### src/rtl/traffic_light.sv
// Single-road traffic light with latched pedestrian request.
// RED -> GREEN -> YELLOW -> RED. A request ends green early and stretches the next red.
module traffic_light #(
  parameter int unsigned GREEN_CYCLES   = 20,
  parameter int unsigned MIN_GREEN      = 5,
  parameter int unsigned YELLOW_CYCLES  = 5,
  parameter int unsigned RED_CYCLES     = 15,
  parameter int unsigned PED_RED_CYCLES = 30
) (
  input  logic       clk,
  input  logic       rst,
  input  logic       pdst,
  output logic [2:0] light
);

  localparam int unsigned MAX_GY  = (GREEN_CYCLES > YELLOW_CYCLES) ? GREEN_CYCLES : YELLOW_CYCLES;
  localparam int unsigned MAX_RED = (PED_RED_CYCLES > RED_CYCLES) ? PED_RED_CYCLES : RED_CYCLES;
  localparam int unsigned MAX_DUR = (MAX_GY > MAX_RED) ? MAX_GY : MAX_RED;
  localparam int unsigned CW      = $clog2(MAX_DUR) + 1;

  // Counter holds (cycles elapsed - 1); a phase ends on the edge where it equals duration-1.
  localparam logic [CW-1:0] RED_LAST     = CW'(RED_CYCLES - 1);
  localparam logic [CW-1:0] PED_RED_LAST = CW'(PED_RED_CYCLES - 1);
  localparam logic [CW-1:0] GREEN_LAST   = CW'(GREEN_CYCLES - 1);
  localparam logic [CW-1:0] MIN_LAST     = CW'(MIN_GREEN - 1);
  localparam logic [CW-1:0] YELLOW_LAST  = CW'(YELLOW_CYCLES - 1);

  localparam logic [2:0] L_RED    = 3'b100;
  localparam logic [2:0] L_YELLOW = 3'b010;
  localparam logic [2:0] L_GREEN  = 3'b001;

  typedef enum logic [1:0] {
    S_RED    = 2'd0,
    S_GREEN  = 2'd1,
    S_YELLOW = 2'd2
  } state_t;

  state_t        state;
  logic [CW-1:0] cnt;
  logic          ped_latch;
  logic          ped_serve;
  logic [CW-1:0] red_last_c;

  always_comb begin
    red_last_c = ped_serve ? PED_RED_LAST : RED_LAST;
  end

  // Phase sequencing, request latch and registered lamp decode.
  always_ff @(posedge clk or negedge rst) begin
    if (!rst) begin
      state     <= S_RED;
      cnt       <= '0;
      ped_latch <= 1'b0;
      ped_serve <= 1'b0;
      light     <= L_RED;
    end else begin
      case (state)
        S_RED: begin
          // Requests during a crossing red are dropped.
          if (pdst && !ped_serve) ped_latch <= 1'b1;
          if (cnt == red_last_c) begin
            state     <= S_GREEN;
            light     <= L_GREEN;
            cnt       <= '0;
            ped_serve <= 1'b0;
          end else begin
            cnt <= cnt + CW'(1);
          end
        end
        S_GREEN: begin
          if (pdst) ped_latch <= 1'b1;
          if ((cnt == GREEN_LAST) || (ped_latch && (cnt >= MIN_LAST))) begin
            state <= S_YELLOW;
            light <= L_YELLOW;
            cnt   <= '0;
          end else begin
            cnt <= cnt + CW'(1);
          end
        end
        S_YELLOW: begin
          if (cnt == YELLOW_LAST) begin
            // A request arriving on this edge joins the crossing being granted.
            state     <= S_RED;
            light     <= L_RED;
            cnt       <= '0;
            ped_serve <= ped_latch | pdst;
            ped_latch <= 1'b0;
          end else begin
            cnt <= cnt + CW'(1);
            if (pdst) ped_latch <= 1'b1;
          end
        end
        default: begin
          state     <= S_RED;
          light     <= L_RED;
          cnt       <= '0;
          ped_latch <= 1'b0;
          ped_serve <= 1'b0;
        end
      endcase
    end
  end

endmodule

### config.mk
export PLATFORM = asap7
export DESIGN_NAME = traffic_light
export DESIGN_NICKNAME = d
export VERILOG_FILES = /design/src/rtl/traffic_light.sv
export SDC_FILE = /design/constraint.sdc
export NUM_CORES = 1
export LEC_CHECK = 0
export BUFFER_PORTS_ARGS = -buffer_cell BUFx2_ASAP7_75t_R
export CORE_MARGIN = 1.5
export CORE_UTILIZATION = 45
export CORNER = BC
export CTS_CLUSTER_DIAMETER = 10
export DETAILED_ROUTE_END_ITERATION = 10
export PLACE_DENSITY = 0.75
export SETUP_SLACK_MARGIN = 15.0
export SLEW_MARGIN = 20
export SYNTH_ARGS = -nofsm -noshare
export SYNTH_HDL_FRONTEND = slang
export SYNTH_SLANG_ARGS = --single-unit
### constraint.sdc
# times in ps, capacitances in fF
create_clock -name clk -period 280 [get_ports clk]
set_input_delay 14 -clock clk [delete_from_list [all_inputs] [get_ports clk]]
set_output_delay 14 -clock clk [all_outputs]
set_load 2 [all_outputs]
==> impl_metrics.json, run 1 <==
{
  "crit_arrival_ps": 194,
  "clk_pin_slew_ps": 16,
  "row_count": 16,
  "status": "finished clean",
  "tightest_slew_ps": 60.68,
  "stdcell_count": 118,
  "drc": 0,
  "grt_pass1_vias": 593,
  "max_slew_margin": 0.8104,
  "finalSetupViolCount": 0,
  "dp_hpwl_um": 118.1,
  "ir_drop_mv": 7.164,
  "place_ws_ps": 107.8,
  "hp-class": "primary input to asynchronous set/reset pin",
  "fin_worst_skew_ps": 1.672,
  "crit_fanout": 6,
  "setup_slack_ps": 104.0,
  "syn_to_final_growth_pct": 22.07,
  "hold_viol": 0,
  "start_util": 0.4821,
  "worst-r2r-cell-count": 5,
  "fmax_mhz": 5680,
  "vias": 650,
  "fin_crit_ps": 176.0,
  "wl_um": 157,
  "drt-pass1-iter-count": 2,
  "die_h_um": 7.582,
  "grt_pass1_wl_um": 270,
  "cts_resized": 0,
  "netlist_area_um2": 9.448,
  "die_w_um": 7.582,
  "synthCells": 66,
  "critPathKind": "flop to flop",
  "clock-sinks": 11,
  "tritoncts": "built",
  "nNetsFinal": 90,
  "cts_max_level": 1,
  "cellLeakagePower_nw": 5.867,
  "n_antenna_cell": 0,
  "tns_ps": 0,
  "fin_crit_sh": 0.6287,
  "clock_path_buffers": 2,
  "power_density_mw_per_mm2": 30640,
  "grt-ovfl-total": 0,
  "critical_path_required_ps": 298,
  "synth_seq_cells": 11,
  "ys_seq_area_frac": 0.4414,
  "core_region_area_um2": 19.60,
  "wire_per_inst_um": 1.331,
  "numCtsBuffers": 3,
  "grt_usage": 0.03695,
  "port_buffers": 5,
  "ys_types": 27,
  "dieArea_um2": 57.49,
  "vias_per_cell": 5.508,
  "insertion_delay_ps": 30,
  "cp-start-kind": "flop",
  "place.gp.congestion": 0.4813,
  "rsz0062_at_grt": "no",
  "yosysWarnings": 1,
  "cts_root_buf": "BUFx2",
  "drt_iter0_drc": 4,
  "io_pins": 6,
  "cap_violations": 0,
  "grt_max_degree": 12,
  "ant_nets": 0,
  "slew_violations": 0,
  "hold_ws_ps": 6.238,
  "final.fill_count": 108,
  "avgSynthCellArea_um2": 0.1432,
  "drive_above_1_share": 0.3721,
  "endpoint_kind": "flop",
  "dp_cells": 112
}
[cell type report]
type | instances | area, um2 | area share
Multi-Input combinational cell | 45 | 4.768 | 0.4134
Sequential cell | 11 | 4.170 | 0.3616
Tap cell | 32 | 0.9331 | 0.08091
Timing Repair Buffer | 7 | 0.5103 | 0.04425
Tie cell | 11 | 0.4811 | 0.04172
Inverter | 8 | 0.3791 | 0.03287
Clock buffer | 4 | 0.2916 | 0.02528
[power by group]
group          internal, mW  switching [mW]  leakage (nW)  total [mW]
combinational        0.0956          0.0825          4.44       0.178
sequential           0.0933          0.0430          1.26       0.136
clock                0.0189          0.0200         0.174      0.0390
total                 0.208           0.145          5.87       0.353
[worst paths after layout]
| path | from | endpoint | slack, ps |
|---|---|---|---|
| min in group clk | pdst | ped_latch | 10 |
| setup reg to reg | cnt[0] | cnt[4] | 104 |
| max in group asynchronous | rst | light[2] | 250 |
| hold reg to reg | ped_serve | ped_serve | 44 |
| hold / removal | rst | cnt[1] | 6 |
| setup / recovery | cnt[0] | cnt[4] | 104 |
[logic make-up (layout without fill, tap and decap cells)]
| family | count (synthesis) | count (layout) | share of synthesized area |
|---|---|---|---|
| flip-flops | 11 | 11 | 0.4414 |
| AND/OR/NAND/NOR | 28 | 28 | 0.2948 |
| other | 1 | 11 | 0.004630 |
| buffers and inverters | 9 | 19 | 0.04938 |
| AO/OA/AOI/OAI | 16 | 16 | 0.1929 |
| XOR/XNOR | 1 | 1 | 0.01698 |
[routing by layer]
layer | wire (um) | vias up | track usage
M6 | 0 | 0 | 0
M4 | 10 | 8 | 0.01637
M5 | 7 | 0 | 0.01592
M2 | 61 | 361 | 0.07644
M7 | 0 | - | 0
M1 | - | 250 | -
M3 | 77 | 31 | 0.07189
[metrics by stage]
step	instance area (um2)	power (mW)	util
2_1_floorplan	9.885	0.2921	-
3_3_place_gp	11.10	0.3133	0.5662
3_5_place_dp	11.10	0.3132	0.5662
4_1_cts	11.53	0.3541	0.5885
5_1_grt	11.53	0.3659	0.5885
6_report	11.53	0.3534	0.5885
[flip-flops by register name, summed over array words and instances (netlist names)]
signal     count
ped_serve      1
ped_latch      1
light          3
cnt            6
[synth_stat cells, drive strengths merged]
cell type  instances  area [um2]
AND2               4      0.4666
AND3               5      0.4811
AO21               7      0.6269
AO211              1      0.2333
AOI21              3      0.3499
BUF                1     0.08748
DFFASRHQN         11       4.170
INV                8      0.3791
NAND2              8      0.7582
NOR2               2      0.1750
OA21               2      0.2041
OA22               1      0.1458
OAI21              1      0.1166
OAI22              1      0.1458
OR2                2      0.2041
OR3                4      0.3645
OR4                3      0.3353
TIEHI              1     0.04374
XNOR2              1      0.1604
[worst max-delay path: stages (launching register included)]
cell and delay [ps]:
DFFASRHQNx1 62, NOR2x1 16, OR3x1 19, AO211x2 21, AO21x2 22, AND3x2 22
[placed cells by master (no fill, tap or decap)]
cell type     n
AOI21x1       3
NAND2x2       1
OAI21x1       1
AO211x2       1
TIEHIx1      11
AO21x1        6
OA22x2        1
XNOR2x2       1
BUFx2        11
OR2x2         1
OAI22x1       1
AO21x2        1
AND3x2        3
OR3x1         3
DFFASRHQNx1  11
OR4x1         1
INVx1         6
OR4x2         2
NOR2x1        2
AND3x1        2
AND2x2        2
NAND2x1       7
AND2x4        2
INVx2         2
OA21x2        2
OR2x4         1
OR3x2         1
[timing repair]
item | CTS | global route
hold endpoints to repair | 11 | 0
setup buffers | 0 | 0
setup endpoints to repair | 0 | 0
hold buffers | 2 | 0
No activity file was read; power rests on OpenSTA's default activity.
==> inputs of run 2 (changes only) <==
Clock period 280 ps to 170 ps, I/O delays scaled along.
==> impl_metrics.json, run 2 (synthesis gave the netlist of run 1 again) <==
{
  "status": "finished clean",
  "port_buffers": 5,
  "crit_fanout": 5,
  "grt-ovfl-total": 0,
  "placed_cell_area_um2": 11.71,
  "grt_max_degree": 12,
  "clock_path_buffers": 2,
  "max_slew_margin": 0.8506,
  "cts_max_level": 1,
  "cts_resized": 0,
  "core_region_area_um2": 19.60,
  "p_comb_frac": 0.566,
  "fin_worst_skew_ps": 1.556,
  "wl_um": 170,
  "fmax_mhz": 5907,
  "cap_violations": 0,
  "cellLeakagePower_nw": 6.770,
  "critPathSlowestCell": "DFFASRHQNx1",
  "final_common_cell": "BUFx2",
  "dieArea_um2": 57.49,
  "vias_per_cell": 5.281,
  "finalSetupViolCount": 0,
  "cp_cell_sequence": "NOR2x1, OR3x1, AO211x2, NAND2x1, AO21x1",
  "final_cell_area_um2": 12.39,
  "critPathKind": "flop to flop",
  "final.fill_count": 110,
  "tritoncts": "built",
  "insertion_delay_ps": 30,
  "nNetsFinal": 100,
  "dp_cells": 119,
  "hold_viol": 0,
  "grt_pass1_wl_um": 295,
  "top_register": "cnt",
  "cp-endpoint": "light[0]",
  "hp-class": "primary input to flop",
  "wire_per_inst_um": 1.328,
  "drive_above_1_share": 0.4375,
  "grt_pass1_vias": 688,
  "endpoint_kind": "flop",
  "drt_iter0_drc": 20,
  "timing.rr.end": "light[0]",
  "vias": 676,
  "critical_path_required_ps": 187,
  "fin_total_pwr_mw": 0.6314,
  "drc": 0,
  "multi_input_area_um2": 4.768,
  "cts_root_buf": "BUFx2",
  "internal_power_mw": 0.3805,
  "cp-start-kind": "flop",
  "clock-sinks": 11,
  "worst-r2r-cell-count": 5,
  "n_antenna_cell": 0,
  "dp_hpwl_um": 135.9,
  "place.gp.congestion": 0.5082,
  "clk_pin_slew_ps": 15,
  "syn_to_final_growth_pct": 31.17,
  "ant_nets": 0,
  "r2r_slack_ps": 0.7,
  "numCtsBuffers": 3,
  "die_w_um": 7.582,
  "slew_violations": 0,
  "fin_crit_sh": 0.9959,
  "fin_crit_ps": 169.3,
  "tightest_slew_ps": 47.82,
  "cp-startpoint": "cnt[0]",
  "die_h_um": 7.582,
  "row_count": 16,
  "stdcell_count": 128,
  "cpPeakStageDelay_ps": 58,
  "rsz0062_at_grt": "yes",
  "layout_common_cells": "BUFx2 (12), DFFASRHQNx1 (11), TIEHIx1 (11)",
  "largest_registers": "cnt x6, light x3",
  "power_density_mw_per_mm2": 50940,
  "grt_usage": 0.04017,
  "swShare": 0.3973,
  "p_clk_frac": 0.101,
  "p_sw_mw": 0.2508,
  "largest_reg_flops": 6,
  "crit-reg2reg-launch": "cnt[0]",
  "regArea_um2": 4.170,
  "drt-pass1-iter-count": 2,
  "ir_drop_mv": 11.01,
  "io_pins": 6,
  "start_util": 0.4821,
  "crit_arrival_ps": 186,
  "p_seq_frac": 0.333
}
run 2: cell count changes in the layout (fill, tap and decap cells not counted):
cell	before	now
BUFx2	11	12
BUFx3	0	9
run 2: routing by layer:
| layer | routed length (um) | vias to the layer above | track usage |
|---|---|---|---|
| M1 | - | 270 | - |
| M2 | 63 | 373 | 0.07396 |
| M3 | 87 | 24 | 0.08541 |
| M4 | 11 | 9 | 0.01637 |
| M5 | 7 | 0 | 0.01954 |
| M6 | 0 | 0 | 0 |
| M7 | 0 | - | 0 |
run 2: final cells by class:
class / instances / area share
clock buffer: 4 / 0.02353
inverter: 8 / 0.03059
multi-input combinational: 45 / 0.3847
sequential: 11 / 0.3365
tap: 32 / 0.07529
tie: 11 / 0.03882
timing repair buffer: 17 / 0.1106
run 2: what timing repair did:
action | 4_1_cts | 5_1_grt
setup endpoints to repair | 9 | 10
pin swaps | 12 | 6
setup buffers | 1 | 1
gates cloned | 0 | 0
hold buffers | 2 | 1
endpoints found under the hold margin | 11 | 3
run 2: critical path: cells and delay by family (launching register included):
kind,cells,cell delay [ps]
simple gates,3,60
flops,1,58
compound gates,2,36
run 2: worst min path at each step:
stage / to / slack (ps) / cells past startpoint / startpoint
global route: ped_latch / 3 / 4 / pdst
detailed placement: ped_latch / 13 / 1 / rst
finish: ped_latch / 4 / 4 / pdst
CTS: cnt[5] / 0.7 / 3 / rst
floorplan: light[2] / -17 / 0 / rst
global placement: ped_latch / 13 / 1 / rst
run 2: stage by stage:
| step | hold slack (ps) | util | setup slack (ps) | setup TNS, ps |
|---|---|---|---|---|
| after floorplan | -17.29 | - | 6.811 | 0 |
| after global placement | 13.16 | 0.5975 | 3.863 | 0 |
| after detailed placement | 13.24 | 0.5975 | 3.443 | 0 |
| after CTS | 0.6757 | 0.6243 | 1.747 | 0 |
| after global routing | 2.570 | 0.6324 | -3.267 | -12.12 |
| final | 4.066 | 0.6324 | 0.6999 | 0 |
run 2: power groups by stage:
stage / registers, mW / clock network, mW / logic [mW]
2_1_floorplan: 0.208 / 0 / 0.273
3_3_place_gp: 0.212 / 0 / 0.339
3_5_place_dp: 0.213 / 0 / 0.343
4_1_cts: 0.210 / 0.0656 / 0.349
5_1_grt: 0.213 / 0.0698 / 0.372
6_report: 0.210 / 0.0638 / 0.357
==> inputs of run 3 (changes only) <==
Settings changed: PLACE_DENSITY 0.75 to 0.62.
==> impl_metrics.json, run 3 (synthesis gave the netlist of run 1 again) <==
{
  "top_register": "cnt",
  "place_ws_ps": -0.3312,
  "place.gp.congestion": 0.5047,
  "drive_above_1_share": 0.4700,
  "critPathKind": "flop to flop",
  "power_density_mw_per_mm2": 51840,
  "insertion_delay_ps": 30,
  "endpoint_kind": "flop",
  "timing.rr.end": "light[0]",
  "wl_um": 167,
  "die_h_um": 7.582,
  "crit-reg2reg-launch": "cnt[0]",
  "top_layer_used": "M5",
  "grt_max_degree": 12,
  "worst-r2r-cell-count": 6,
  "vias_per_cell": 5.227,
  "fmax_mhz": 6075,
  "slew_violations": 0,
  "grt_pass1_vias": 679,
  "critical_path_required_ps": 186,
  "clock-sinks": 11,
  "hold_viol": 0,
  "layout_common_cells": "BUFx2 (11), DFFASRHQNx1 (11), TIEHIx1 (11), BUFx3 (11), NAND2x1 (7)",
  "wl_m2_um": 67,
  "numCtsBuffers": 3,
  "vias": 690,
  "die_w_um": 7.582,
  "grt_pass1_wl_um": 285,
  "rsz0062_at_grt": "yes",
  "wire_per_inst_um": 1.265,
  "finalSetupViolCount": 0,
  "wl_m4_um": 16,
  "ir_drop_mv": 12.92,
  "fin_worst_skew_ps": 2.009,
  "largest_registers": "cnt x6, light x3",
  "ant_nets": 0,
  "port_buffers": 5,
  "crit_fanout": 6,
  "row_count": 16,
  "setup_slack_ps": 5.382,
  "tightest_slew_ps": 44.09,
  "max_slew_margin": 0.8622,
  "dp_hpwl_um": 132.6,
  "syn_to_final_growth_pct": 37.50,
  "drt_iter0_drc": 8,
  "wl_m3_um": 76,
  "clock_path_buffers": 2,
  "clk_pin_slew_ps": 16,
  "largest_reg_flops": 6,
  "dieArea_um2": 57.49,
  "nNetsFinal": 104,
  "fin_total_pwr_mw": 0.6735,
  "cts_max_level": 1,
  "tritoncts": "built",
  "fin_util": 0.6629,
  "drc": 0,
  "core_region_area_um2": 19.60,
  "r2r_slack_ps": 5,
  "hold_ws_ps": 1.835,
  "fin_crit_ps": 164.6,
  "cap_violations": 0,
  "crit_arrival_ps": 181,
  "status": "finished clean",
  "n_antenna_cell": 0,
  "grt_usage": 0.03818,
  "fin_crit_sh": 0.9683,
  "hp-class": "primary input to asynchronous set/reset pin",
  "drt-pass1-iter-count": 2,
  "cts_root_buf": "BUFx2",
  "cellLeakagePower_nw": 7.423,
  "start_util": 0.4821,
  "grt-ovfl-total": 0,
  "io_pins": 6,
  "cp-start-kind": "flop"
}
run 3: report_power, final:
| part | internal, mW | switching [mW] | total (mW) |
|---|---|---|---|
| clock | 0.0312 | 0.0326 | 0.0638 |
| combinational | 0.229 | 0.187 | 0.416 |
| sequential | 0.153 | 0.0402 | 0.194 |
run 3: metal layers:
layer / vias up / global-route usage
M1: 278 / -
M2: 366 / 0.08391
M3: 38 / 0.07405
M4: 8 / 0.01210
M5: 0 / 0.01592
M6: 0 / 0
M7: - / 0
run 3: what timing repair did:
action                                  in CTS  in global routing
resized for setup                            0                  2
pin swaps                                    6                 12
setup buffers                                3                  4
hold endpoints to repair                    11                  0
hold buffers                                 2                  0
endpoints found under the setup margin      10                 10
run 3: worst max path at each step:
stage / slack [ps] / startpoint / end / depth (start not counted)
4_1_cts: 3 / cnt[1] / cnt[4] / 5
2_1_floorplan: 7 / cnt[0] / cnt[5] / 4
3_3_place_gp: -0.4 / cnt[0] / cnt[4] / 5
3_5_place_dp: -0.3 / cnt[0] / cnt[4] / 5
6_report: 5 / cnt[0] / light[0] / 6
5_1_grt: 2 / cnt[4] / light[0] / 5
run 3: through the flow:
step	cell area, um2	instances	setup TNS, ps
global route	12.99	132	0
detailed placement	11.71	119	-0.3312
floorplan	9.885	76	0
finish	12.99	132	0
global placement	11.71	119	-0.6111
CTS	12.47	128	0
run 3: critical path, cell delays in order, from the launching register on:
cell and delay [ps]:
DFFASRHQNx1 44, BUFx6f 18, NAND2x2 6, OR4x1 30, OA21x2 21, NAND2x1 14, AO21x1 15
run 3: area by class of cell:
| cell class | instances | area (um2) |
|---|---|---|
| clock buffers | 4 | 0.2916 |
| fillers | 105 | 6.605 |
| inverters | 8 | 0.3791 |
| multi-input cells | 45 | 4.826 |
| flip-flops and latches | 11 | 4.170 |
| well taps | 32 | 0.9331 |
| tie cells | 11 | 0.4811 |
| repair buffers | 21 | 1.910 |
